[config.mk]
export PLATFORM = ihp-sg13g2
export DESIGN_NAME = hs_channel_arbiter
export DESIGN_NICKNAME = d
export VERILOG_FILES = /design/src/rtl/hs_channel_arbiter.sv
export SDC_FILE = /design/constraint.sdc
export NUM_CORES = 1
export LEC_CHECK = 0
export ABC_AREA = 1
export BUFFER_PORTS_ARGS = -buffer_cell sg13g2_buf_1
export CAP_MARGIN = 10
export CORE_MARGIN = 20
export CORE_UTILIZATION = 48
export CTS_CLUSTER_DIAMETER = 50
export CTS_CLUSTER_SIZE = 6
export DETAILED_ROUTE_END_ITERATION = 7
export GPL_TIMING_DRIVEN = 0
export MAX_ROUTING_LAYER = Metal4
export PLACE_DENSITY = 0.72
export SYNTH_ARGS = -nofsm -noshare
export SYNTH_HDL_FRONTEND = slang
export SYNTH_SLANG_ARGS = --single-unit
[constraint.sdc]
create_clock -name clk_a -period 3.2 [get_ports clk_a]
set_input_delay 0.96 -clock clk_a [delete_from_list [all_inputs] [get_ports clk_a]]
set_output_delay 0.96 -clock clk_a [all_outputs]
set_load 0.005 [all_outputs]
[src/rtl/hs_channel_arbiter.sv]
// Round-robin arbiter that shares one req/ack channel among N_REQ clk_a-side requesters.
// The far-side acknowledge is resynchronised locally. A minimum idle gap is enforced, and a timeout aborts a transfer.
module hs_channel_arbiter #(
    parameter int N_REQ   = 4,
    parameter int DW      = 4,
    parameter int GAP     = 4,
    parameter int TIMEOUT = 255
) (
    input  logic                  clk_a,
    input  logic                  rst_n,
    input  logic [N_REQ-1:0]      src_valid,
    input  logic [N_REQ*DW-1:0]   src_data,
    output logic [N_REQ-1:0]      src_grant,
    output logic [N_REQ-1:0]      src_done,
    output logic [N_REQ-1:0]      src_err,
    output logic [DW-1:0]         data,
    output logic                  data_req,
    input  logic                  data_ack,
    output logic                  busy
);
    localparam int PW = (N_REQ > 1) ? $clog2(N_REQ) : 1;

    typedef enum logic [1:0] {S_IDLE, S_REQ, S_GAP} state_t;

    state_t            state_q;
    logic [PW-1:0]     ptr_q, w_q;
    logic [7:0]        to_cnt_q;
    logic [3:0]        gap_cnt_q;
    logic              ack_s1_q, ack_s2_q;
    logic [DW-1:0]     data_q;
    logic              data_req_q, busy_q;
    logic [N_REQ-1:0]  grant_q, done_q, err_q;

    logic              win_found_d;
    logic [PW-1:0]     win_idx_d;
    logic [DW-1:0]     win_word_d;
    int                cand;

    wire ack_rise  = ack_s1_q & ~ack_s2_q;
    wire timed_out = (to_cnt_q == 8'(TIMEOUT));

    // First valid requester at or above ptr, wrapping.
    always_comb begin
        win_found_d = 1'b0;
        win_idx_d   = '0;
        win_word_d  = '0;
        cand        = 0;
        for (int i = 0; i < N_REQ; i++) begin
            cand = int'(ptr_q) + i;
            if (cand >= N_REQ) cand = cand - N_REQ;
            if (!win_found_d && src_valid[PW'(cand)]) begin
                win_found_d = 1'b1;
                win_idx_d   = PW'(cand);
            end
        end
        for (int k = 0; k < N_REQ; k++)
            if (win_idx_d == PW'(k)) win_word_d = src_data[k*DW +: DW];
    end

    always_ff @(posedge clk_a or negedge rst_n) begin
        if (!rst_n) begin
            state_q    <= S_IDLE;
            ptr_q      <= '0;
            w_q        <= '0;
            to_cnt_q   <= '0;
            gap_cnt_q  <= '0;
            ack_s1_q   <= 1'b0;
            ack_s2_q   <= 1'b0;
            data_q     <= '0;
            data_req_q <= 1'b0;
            busy_q     <= 1'b0;
            grant_q    <= '0;
            done_q     <= '0;
            err_q      <= '0;
        end else begin
            ack_s1_q <= data_ack;
            ack_s2_q <= ack_s1_q;
            done_q   <= '0;
            err_q    <= '0;
            case (state_q)
                S_IDLE: begin
                    if (win_found_d) begin
                        data_q     <= win_word_d;
                        data_req_q <= 1'b1;
                        grant_q    <= {{(N_REQ-1){1'b0}}, 1'b1} << win_idx_d;
                        w_q        <= win_idx_d;
                        to_cnt_q   <= '0;
                        busy_q     <= 1'b1;
                        state_q    <= S_REQ;
                    end
                end
                S_REQ: begin
                    to_cnt_q <= to_cnt_q + 8'd1;
                    // An ack landing on the timeout cycle still counts as success.
                    if (ack_rise || timed_out) begin
                        data_req_q <= 1'b0;
                        data_q     <= '0;
                        grant_q    <= '0;
                        if (ack_rise) done_q[w_q] <= 1'b1;
                        else          err_q[w_q]  <= 1'b1;
                        ptr_q      <= (w_q == PW'(N_REQ-1)) ? '0 : w_q + 1'b1;
                        gap_cnt_q  <= '0;
                        state_q    <= S_GAP;
                    end
                end
                S_GAP: begin
                    // A stuck-high ack holds us here until it drops.
                    if (gap_cnt_q == 4'(GAP-1) && !ack_s2_q) begin
                        busy_q  <= 1'b0;
                        state_q <= S_IDLE;
                    end else if (gap_cnt_q != 4'(GAP-1)) begin
                        gap_cnt_q <= gap_cnt_q + 4'd1;
                    end
                end
                default: begin
                    busy_q  <= 1'b0;
                    state_q <= S_IDLE;
                end
            endcase
        end
    end

    assign src_grant = grant_q;
    assign src_done  = done_q;
    assign src_err   = err_q;
    assign data      = data_q;
    assign data_req  = data_req_q;
    assign busy      = busy_q;
endmodule

==> results.md, run 1 <==
* Status: complete, no violations
* Fraction of layout cells with a size suffix above 1 at 0.0660
* Placed insts at just over 300
* Skew final at 0.00459 ns
* Fillers at approximately 420
* Tap Cells at 0
* Metal3 wire len at 2.77 mm
* Initial antenna violation count at 0
* Cell taking the most area after synthesis: dfrbpq_1
* Kind of critical path: input pin to flop
* Die ar. at 0.0161 mm²
* Synth warnings at 1
* CTS sink cnt at 38
* Total GRT Usage at 0.0809
* Synthesized instance count at 256
* RSZ-0062 raised after global routing: false
* Total power draw at 1.80 mW
* Row Count at 22
* Router iterations before antenna repair at 4
* Wl on Metal2 at 3.45 mm
* Synthesis-to-layout area growth at 14.1%
* Final ANT Viol Nets at 0
* Worst Setup End Kind: flop
* DR WL/cell at 19.8 µm
* Routed WL at 6.28 mm
* H-tree depth at 3
* Vias in the first global route at ~1,800
* Peak fanout along the critical path at 8
* Postcts setup bufs at 0
* Setup TNS at 0 ns
* Nets at roughly 340
* Crit-path most repeated cell: nand2_1
* CTS root buf: buf_4
* Pleak at 204 nW
* Sequential area share after synthesis at 0.513
* Crit-path max cell delay at 0.22 ns
* Skew-Pair Late Insertion Delay at between 0.2 and 0.25 ns
* Syn Nets at around 280
* Metal4 Wirelength at 60 µm
* Die W at 127 µm
* GRT overflow at 0
* Clk slew on worst S/H paths at 0.04 ns
* Design area at 0.00414 mm²
* Dpl hpwl at about 5.0 mm
* CTS Buffer Depth at 2
* Pin count of the biggest net entering global routing at 9
* Detailed Route Iter0 Violations at 82
* Critical Path Start: src_valid[3]
* Quantity of hold-fixing buffers added after cts at 0
* Core area at 0.00719 mm²
* Reg2reg start: ptr_q[0]
* Synthesized flop and latch total at 38
* Peak Freq at 456 MHz
* Final setup fails at 0
* Most common cell after layout, fill and taps aside: nand2_1
* Initial core utilization at 0.505
* Critical-path cell list: buf_1 > nand2_1 > nand2_1 > inv_1 > nand2_1 > nor4_1 > nor2_1 > nand2_1 > inv_1 > buf_2 > buf_1 > a21o_1 > a21oi_1
* Via-to-Cell Ratio at 5.38
* PD cells at 435 mW/mm²
* Top Ports at 41
* Num CTS Buffers at 9
* Synth area leaders: dfrbpq_1, nand2_1, nor2_1
* Final slew viol count at 0
* Post-synthesis cell type count at 28
* Post-route clock period utilization at 0.685
* Worst setup SP type: input pin
* Antenna cell count at 0
* Crit-path slowest cell: nor4_1
* Yosys top cell area share at 0.513
* Max-cap violations at 0
* Max-fanout violation count at 0
* Die height at 127 µm
* Worst EP required at 3.30 ns
* Final Hold Slack at 0.214 ns
* Post-Syn Area per Cell at 14.2 µm²
* Max transition margin at 0.903
* Non-Filler Instances at between 300 and 400
* Synth Flop Type: dfrbpq_1
* Hold Path Origin: ack_s1_q
* Post_cts resized at 0
* Arr. time, crit path at 2.29 ns
* Fin. Hold Viols at 0
* Placer Congestion at 0.631
* Post-synthesis cell area at around 0.0036 mm²
* HP Class: flop to flop
* Worst-margin pin slew at 0.243 ns
* Number of port buffers at 40
* Worst vdd ir at 7.88 mV
* Commonest cells after routing, fill and taps aside: nand2_1, buf_1, dfrbpq_1
* Final min period at 2.19 ns
* DRC at 0
* Placed Area at 0.00400 mm²
* Via Count at 1,711
* First-pass GRT wire length at 10.4 mm
* CTS tree: built
-- per-stage QoR --
step | setup WS [ns] | util
3_3_place_gp | 0.939 | 0.545
3_5_place_dp | 0.772 | 0.556
4_1_cts | 0.981 | 0.576
2_1_floorplan | 1.30 | -
6_report | 1.01 | 0.576
5_1_grt | 0.881 | 0.576
-- worst max-delay path: cells and delay by family --
family,cells,cell delay (ns)
compound gates,2,0.22
buf+inv,5,0.43
simple gates,6,0.68
-- where the power goes --
| part | internal [mW] | switching (mW) | total (mW) |
|---|---|---|---|
| Sequential | 0.837 | 0.0579 | 0.895 |
| Clock | 0.105 | 0.102 | 0.207 |
| Combinational | 0.267 | 0.431 | 0.699 |
-- metal layers --
| metal | GRT usage | share of wire | vias to the layer above |
|---|---|---|---|
| Metal5 | - | 0 | - |
| Metal4 | 0 | 0.0096 | 0 |
| Metal3 | 0.0908 | 0.44 | 18 |
| Metal1 | - | - | 955 |
| Metal2 | 0.149 | 0.55 | 738 |
-- logic make-up after synthesis --
logic type / after synthesis / share of synthesized area
AND/OR/NAND/NOR: 154 / 0.344
flip-flops: 38 / 0.513
buffers and inverters: 37 / 0.0660
AO/OA/AOI/OAI: 24 / 0.0645
XOR/XNOR: 3 / 0.0120
-- area by class of cell --
| cell class | instances | area (µm²) | share of cell area |
|---|---|---|---|
| multi-input cells | 181 | 1530 | 0.369 |
| clock buffers | 9 | 131 | 0.0316 |
| repair buffers | 51 | 370 | 0.0894 |
| plain buffers | 4 | 54.4 | 0.0132 |
| flip-flops and latches | 38 | 1860 | 0.450 |
| inverters | 33 | 185 | 0.0447 |
| clock inverters | 2 | 10.9 | 0.00263 |
-- registers in the layout, indices dropped and copies added, names as in the netlist --
name,flops
data_req,1
src_err,4
busy,1
ack_s1_q,1
src_done,4
to_cnt_q,8
ptr_q,2
state_q,2
ack_s2_q,1
w_q,2
src_grant,4
gap_cnt_q,4
data,4
-- cell usage after synthesis (2+ instances only) --
| cell type | count |
|---|---|
| nand2_1 | 69 |
| dfrbpq_1 | 38 |
| nor2_1 | 33 |
| inv_1 | 32 |
| nor3_1 | 17 |
| o21ai_1 | 12 |
| nor2b_1 | 11 |
| a21oi_1 | 7 |
| nand3_1 | 7 |
| a21o_1 | 4 |
| nand2_2 | 4 |
| nand3b_1 | 3 |
| nor2_2 | 2 |
| nor2b_2 | 2 |
| xnor2_1 | 2 |
-- final timing paths --
kind / endpoint / slack (ns) / cells past startpoint
worst max-delay path: to_cnt_q[6] / 1.01 / 13
worst min-delay path: ack_s2_q / 0.21 / 0
worst max register to register: to_cnt_q[6] / 1.37 / 13
worst min register to register: ack_s2_q / 0.21 / 0
max in group asynchronous: src_done[1] / 1.81 / 3
min in group asynchronous: src_grant[3] / 1.09 / 2
Note: power is estimated with default switching activity, not from simulation.
==> inputs of run 2 (changes only) <==
--- a/config.mk
+++ b/config.mk
@@ -15,7 +15,7 @@
 export DETAILED_ROUTE_END_ITERATION = 7
 export GPL_TIMING_DRIVEN = 0
 export MAX_ROUTING_LAYER = Metal4
-export PLACE_DENSITY = 0.72
+export PLACE_DENSITY = 0.75
 export SYNTH_ARGS = -nofsm -noshare
 export SYNTH_HDL_FRONTEND = slang
 export SYNTH_SLANG_ARGS = --single-unit
==> constraint.sdc (replaced) <==
create_clock -name clk_a -period 1.8 [get_ports clk_a]
set_input_delay 0.54 -clock clk_a [delete_from_list [all_inputs] [get_ports clk_a]]
set_output_delay 0.54 -clock clk_a [all_outputs]
set_load 0.005 [all_outputs]
==> run 2 against run 1 <==
Compared with the run above: via count increased by 0.53%; critical path type is now flop to flop; clock-buffer cell count did not move; critical path depth unchanged; sequential cell count unchanged; largest cell class unchanged; cell count is 0.63% higher; sequential share of layout area is 0.37 points lower; global-route usage grew 0.18 points; setup slack lost 0.86 ns; register-to-register slack lost 1.2 ns.
==> results.md, run 2 (synthesis results as in run 1) <==
* RSZ-0062 raised after global routing: false (unchanged)
* PD cells at 779 mW/mm² (was 435 mW/mm²)
* Pleak at 203 nW (was 204 nW)
* Most common cell after layout, fill and taps aside: nand2_1 (unchanged)
* Worst-margin pin slew at 0.234 ns (was 0.243 ns)
* GRT overflow at 0 (unchanged)
* Skew-Pair Late Insertion Delay at 0.22 ns (about the same)
* Detailed Route Iter0 Violations at 66 (was 82)
* Placer Congestion at 0.631 (about the same)
* Final slew viol count at 0 (unchanged)
* CTS sink cnt at 38 (unchanged)
* Arr. time, crit path at 1.75 ns (was 2.29 ns)
* Design area at 0.00417 mm² (was 0.00414 mm²)
* Max transition margin at 0.906 (was 0.903)
* Worst vdd ir at 4.66 mV (was 7.88 mV)
* HP Class: flop to flop (unchanged)
* Die W at 127 µm (unchanged)
* Peak Freq at about 600 MHz
* Max FFs per register at 8 (unchanged)
* DR WL/cell at 20.0 µm (was 19.8 µm)
* Worst EP required at 1.89 ns (was 3.30 ns)
* Die height at 127 µm (unchanged)
* Peak fanout along the critical path at 8 (unchanged)
* Synthesis-to-layout area growth at 15.1% (was 14.1%)
* Buf/Inv on CP at 5 (unchanged)
* Via-to-Cell Ratio at 5.38 (about the same)
* Max-fanout violation count at 0 (unchanged)
* Nets at 343 (was 341)
* Non-Filler Instances at 320 (was 318)
* Final setup fails at 0 (unchanged)
* Initial core utilization at 0.505 (unchanged)
* Kind of critical path: flop to flop (was input pin to flop)
* Tap Cells at 0 (unchanged)
* Routed WL at 6.39 mm (was 6.28 mm)
* DRC at 0 (unchanged)
* Dpl hpwl at 5.15 mm (was 5.02 mm)
* Placed insts at 307 (unchanged)
* Row Count at 22 (unchanged)
* Number of port buffers at 40 (unchanged)
* Setup TNS at 0 ns (unchanged)
* Crit-path most repeated cell: nand2_1 (unchanged)
* Fillers at 416 (was 418)
* Critical-path cell list: buf_8 > buf_2 > nand2_1 > nand2_1 > nand2_1 > nor4_2 > nor2_1 > nand2_1 > inv_1 > buf_2 > buf_2 > a21o_1 > a21oi_1 (was buf_1 > nand2_1 > nand2_1 > inv_1 > nand2_1 > nor4_1 > nor2_1 > nand2_1 > inv_1 > buf_2 > buf_1 > a21o_1 > a21oi_1)
* Status: complete, no violations (unchanged)
* H-tree depth at 3 (unchanged)
* Post-route clock period utilization at 0.920
* Worst Setup End Kind: flop (unchanged)
* Pin count of the biggest net entering global routing at 9 (unchanged)
* Num CTS Buffers at 9 (unchanged)
* Biggest register: to_cnt_q (unchanged)
* Quantity of hold-fixing buffers added after cts at 0 (unchanged)
* CTS Buffer Depth at 2 (unchanged)
* Router iterations before antenna repair at 4 (unchanged)
* Skew final at 0.00624 ns (was 0.00459 ns)
* CTS tree: built (unchanged)
* Initial antenna violation count at 0 (unchanged)
* Fraction of layout cells with a size suffix above 1 at 0.0813 (was 0.0660)
* Final ANT Viol Nets at 0 (unchanged)
* First-pass GRT wire length at 10.6 mm (was 10.4 mm)
* Placed Area at 0.00400 mm² (unchanged)
* Final min period at roughly 1.7 ns
* Die ar. at 0.0161 mm² (unchanged)
* Commonest cells after routing, fill and taps aside: nand2_1, buf_1, dfrbpq_1 (unchanged)
* CTS root buf: buf_4 (unchanged)
* Via Count at 1,720 (was 1,711)
* Vias in the first global route at 1,851 (was 1,815)
* Total GRT Usage at 0.0827 (was 0.0809)
* Core area at 0.00719 mm² (unchanged)
* Clk slew on worst S/H paths at 0.04 ns (about the same)
* Max-cap violations at 0 (unchanged)
* Crit-path slowest cell: dfrbpq_1 (was nor4_1)
* Crit-path max cell delay at 0.24 ns (was 0.22 ns)
* Fin. Hold Viols at 0 (unchanged)
* Top Ports at 41 (unchanged)
* Antenna cell count at 0 (unchanged)
* Top delay family on crit path: simple AND/OR/NAND/NOR gates (unchanged)
* Worst setup SP type: flop (was input pin)
[run 2: changes by cell type in the layout (fill, tap and decap cells not counted)]
cell / previous run / this run
nand2_1: 69 / 68
buf_2: 1 / 4
nand2_2: 4 / 5
nor4_2: 0 / 1
nor4_1: 1 / 0
buf_1: 52 / 51
[run 2: cell type report]
type                    instances  area [µm²]  share of cell area
clock buffers                   9         131              0.0313
repair buffers                 53         390              0.0935
flip-flops and latches         38        1860               0.446
inverters                      33         185              0.0443
clock inverters                 2        10.9             0.00261
plain buffers                   4        54.4              0.0130
multi-input cells             181        1540               0.369
[run 2: worst paths after layout]
path	start	end	slack [ns]	depth (start not counted)
worst max-delay path	ptr_q[0]	to_cnt_q[6]	0.14	13
worst min-delay path	ack_s1_q	ack_s2_q	0.21	0
worst max register to register	ptr_q[0]	to_cnt_q[6]	0.14	13
worst min register to register	ack_s1_q	ack_s2_q	0.21	0
max in group asynchronous	rst_n	ack_s1_q	0.60	4
min in group asynchronous	rst_n	to_cnt_q[3]	0.64	2
[run 2: power by group]
group | switching, mW | internal [mW]
registers | 0.106 | 1.49
clock network | 0.180 | 0.186
logic | 0.789 | 0.501
total | 1.07 | 2.18
[run 2: what timing repair did]
item | in CTS | in global routing
setup endpoints to repair | 4 | 7
gates resized for setup | 1 | 4
setup buffers | 1 | 1
pin swaps | 0 | 1
cloned | 0 | 0
[run 2: metrics by stage]
stage	hold slack [ns]	util	worst slack (ns)	power, mW
floorplan	0.193	-	0.316	2.50
detailed placement	0.204	0.556	-0.184	2.86
finish	0.211	0.581	0.143	3.25
global placement	0.208	0.545	-0.0219	2.78
CTS	0.215	0.579	0.0344	3.25
global route	0.223	0.581	0.00807	3.50
[run 2: metal layers]
layer,GRT usage,vias up,wire (µm)
Metal5,-,-,0
Metal3,0.0946,34,2790
Metal4,0,0,144
Metal1,-,959,-
Metal2,0.150,727,3450
==> inputs of run 3 (changes only) <==
--- a/config.mk
+++ b/config.mk
@@ -13,6 +13,7 @@
 export CTS_CLUSTER_DIAMETER = 50
 export CTS_CLUSTER_SIZE = 6
 export DETAILED_ROUTE_END_ITERATION = 7
+export GPL_ROUTABILITY_DRIVEN = 0
 export GPL_TIMING_DRIVEN = 0
 export MAX_ROUTING_LAYER = Metal4
 export PLACE_DENSITY = 0.75
==> constraint.sdc (replaced) <==
create_clock -name clk_a -period 1.5 [get_ports clk_a]
set_input_delay 0.45 -clock clk_a [delete_from_list [all_inputs] [get_ports clk_a]]
set_output_delay 0.45 -clock clk_a [all_outputs]
set_load 0.005 [all_outputs]
==> run 3 against run 2 <==
Compared with the run above: critical path type is now input pin to flop; sequential cell count is the same; first-iteration DRC count rose by 12%; sequential share of layout area fell by 3.8 points; worst hold slack hardly changed; setup slack got worse by 0.12 ns; sequential power grew 21%.
==> results.md, run 3 (synthesis results as in run 1) <==
* Status: complete, no violations (unchanged)
* Quantity of hold-fixing buffers added after cts at 0 (unchanged)
* Placed Area at 0.00400 mm² (unchanged)
* Worst vdd ir at 7.56 mV (was 4.66 mV)
* Fin. Hold Viols at 0 (unchanged)
* Via-to-Cell Ratio at 5.38 (about the same)
* CTS sink cnt at 38 (unchanged)
* CTS root buf: buf_4 (unchanged)
* Vias in the first global route at 1,903 (was 1,851)
* Final min period at 1.48 ns
* Pleak at 188 nW (was 203 nW)
* Die ar. at 0.0161 mm² (unchanged)
* Max-fanout violation count at 0 (unchanged)
* Crit-path most repeated cell: nand2_1 (unchanged)
* Row Count at 22 (unchanged)
* Number of port buffers at 40 (unchanged)
* Crit-path slowest cell: nand3_1 (was dfrbpq_1)
* First-pass GRT wire length at 11.1 mm (was 10.6 mm)
* Power share of the clock group at 0.097 (was 0.113)
* Commonest cells after routing, fill and taps aside: buf_1, nand2_1, dfrbpq_1 (was nand2_1, buf_1, dfrbpq_1)
* Final slew viol count at 0 (unchanged)
* Clk slew on worst S/H paths at 0.04 ns (about the same)
* Core area at 0.00719 mm² (unchanged)
* DR WL/cell at 20.9 µm (was 20.0 µm)
* Fillers at 383 (was 416)
* Critical-path cell list: buf_1 > inv_1 > nand2_2 > nand2_2 > nor2_1 > nor2_2 > nand3_1 > nand3_1 > buf_2 > buf_1 > nor3_1 > nor2_1 > nand2_1 > nand2_1 > nand2_1 (was buf_8 > buf_2 > nand2_1 > nand2_1 > nand2_1 > nor4_2 > nor2_1 > nand2_1 > inv_1 > buf_2 > buf_2 > a21o_1 > a21oi_1)
* Fraction of layout cells with a size suffix above 1 at 0.181 (was 0.0813)
* Arr. time, crit path at 1.58 ns (was 1.75 ns)
* Pin count of the biggest net entering global routing at 9 (unchanged)
* PD cells at 993 mW/mm² (was 779 mW/mm²)
* Antenna cell count at 0 (unchanged)
* Routed WL at 7.14 mm (was 6.39 mm)
* Worst-margin pin slew at 0.240 ns (was 0.234 ns)
* GRT overflow at 0 (unchanged)
* Detailed Route Iter0 Violations at 74 (was 66)
* Dpl hpwl at 5.15 mm (unchanged)
* Num CTS Buffers at 9 (unchanged)
* Synthesis-to-layout area growth at 25.9% (was 15.1%)
* Router iterations before antenna repair at 4 (unchanged)
* Die W at 127 µm (unchanged)
* R2r worst-path depth at 15 (was 13)
* Switching power at 1.54 mW (was 1.07 mW)
* Biggest register: to_cnt_q (unchanged)
* Sequential power share at 0.424 (was 0.490)
* Design area at 0.00457 mm² (was 0.00417 mm²)
* DRC at 0 (unchanged)
* Crit-path max cell delay at 0.13 ns (was 0.24 ns)
* Worst Setup End Kind: flop (unchanged)
* Total GRT Usage at 0.0856 (was 0.0827)
* H-tree depth at 3 (unchanged)
* Final setup fails at 0 (unchanged)
* Top Ports at 41 (unchanged)
* Tap Cells at 0 (unchanged)
* Max-cap violations at 0 (unchanged)
* Peak Freq at 677 MHz
* Initial core utilization at 0.505 (unchanged)
* Hold path cells at 0 (unchanged)
* Final core utilization at 0.636 (was 0.581)
* Sw Ratio at 0.340 (was 0.331)
* Logic pwr share at 0.479 (was 0.397)
* Max transition margin at 0.904 (was 0.906)
* Total power draw at 4.53 mW (was 3.25 mW)
* Worst setup SP type: input pin (was flop)
* Most common cell after layout, fill and taps aside: buf_1 (was nand2_1)
* Peak fanout along the critical path at 3 (was 8)
* Max FFs per register at 8 (unchanged)
* RSZ-0062 raised after global routing: true (was false)
* Pint at 2.99 mW (was 2.18 mW)
* Die height at 127 µm (unchanged)
* CTS Buffer Depth at 2 (unchanged)
* HP Class: flop to flop (unchanged)
* Worst EP required at 1.61 ns (was 1.89 ns)
* CTS tree: built (unchanged)
* Skew-Pair Late Insertion Delay at 0.22 ns (about the same)
* Kind of critical path: input pin to flop (was flop to flop)
* Via Count at 1,839 (was 1,720)
* Skew final at 0.00644 ns (was 0.00624 ns)
* Nets at 365 (was 343)
* Final ANT Viol Nets at 0 (unchanged)
* Initial antenna violation count at 0 (unchanged)
* Post-route clock period utilization at 0.984
[run 3: final timing paths]
| kind | startpoint | to | slack [ns] |
|---|---|---|---|
| worst max-delay path | src_valid[1] | data[3] | 0.02 |
| worst min-delay path | ack_s1_q | ack_s2_q | 0.21 |
| worst max register to register | ptr_q[0] | data[3] | 0.03 |
| worst min register to register | ack_s1_q | ack_s2_q | 0.21 |
| max in group asynchronous | rst_n | ack_s1_q | 0.38 |
| min in group asynchronous | rst_n | to_cnt_q[3] | 0.55 |
[run 3: power groups by stage]
| stage | logic, mW | registers, mW | clock network [mW] |
|---|---|---|---|
| 5_1_grt | 2.38 | 1.94 | 0.496 |
| 6_report | 2.17 | 1.92 | 0.442 |
| 3_5_place_dp | 1.51 | 1.93 | 0 |
| 4_1_cts | 1.61 | 1.92 | 0.459 |
| 2_1_floorplan | 1.09 | 1.90 | 0 |
| 3_3_place_gp | 1.42 | 1.92 | 0 |
[run 3: timing repair]
item | in CTS | in global routing
pin swaps | 3 | 17
resized for setup | 16 | 32
endpoints found under the hold margin | 0 | 0
setup endpoints to repair | 18 | 14
cloned | 0 | 0
setup buffers | 10 | 15
[run 3: area by class of cell]
class,count,area [µm²],area share
flip-flops and latches,38,1860,0.408
multi-input cells,181,1660,0.363
repair buffers,75,650,0.142
inverters,33,187,0.0409
clock buffers,9,131,0.0286
plain buffers,4,68.9,0.0151
clock inverters,2,10.9,0.00238
[run 3: per-layer routing]
metal | track usage | up-vias | wire length (µm) | share of wire
Metal2 | 0.157 | 805 | 4040 | 0.57
Metal4 | 0 | 0 | 92 | 0.013
Metal5 | - | - | 0 | 0
Metal1 | - | 1006 | - | -
Metal3 | 0.0962 | 28 | 3010 | 0.42
[run 3: metrics by stage]
stage                     setup slack [ns]  hold WS, ns  cells  TNS [ns]
final                               0.0237        0.211    342         0
after global routing               -0.0780        0.223    342    -0.308
after CTS                          0.00390        0.215    328         0
after detailed placement            -0.394        0.204    307     -5.04
after global placement              -0.232        0.208    296     -6.14
after floorplan                      0.106        0.193    256         0
[run 3: worst max-delay path: cells and delay by family]
family / cells / cell delay, ns
and+or+nand+nor: 11 / 0.81
buffers and inverters: 4 / 0.34
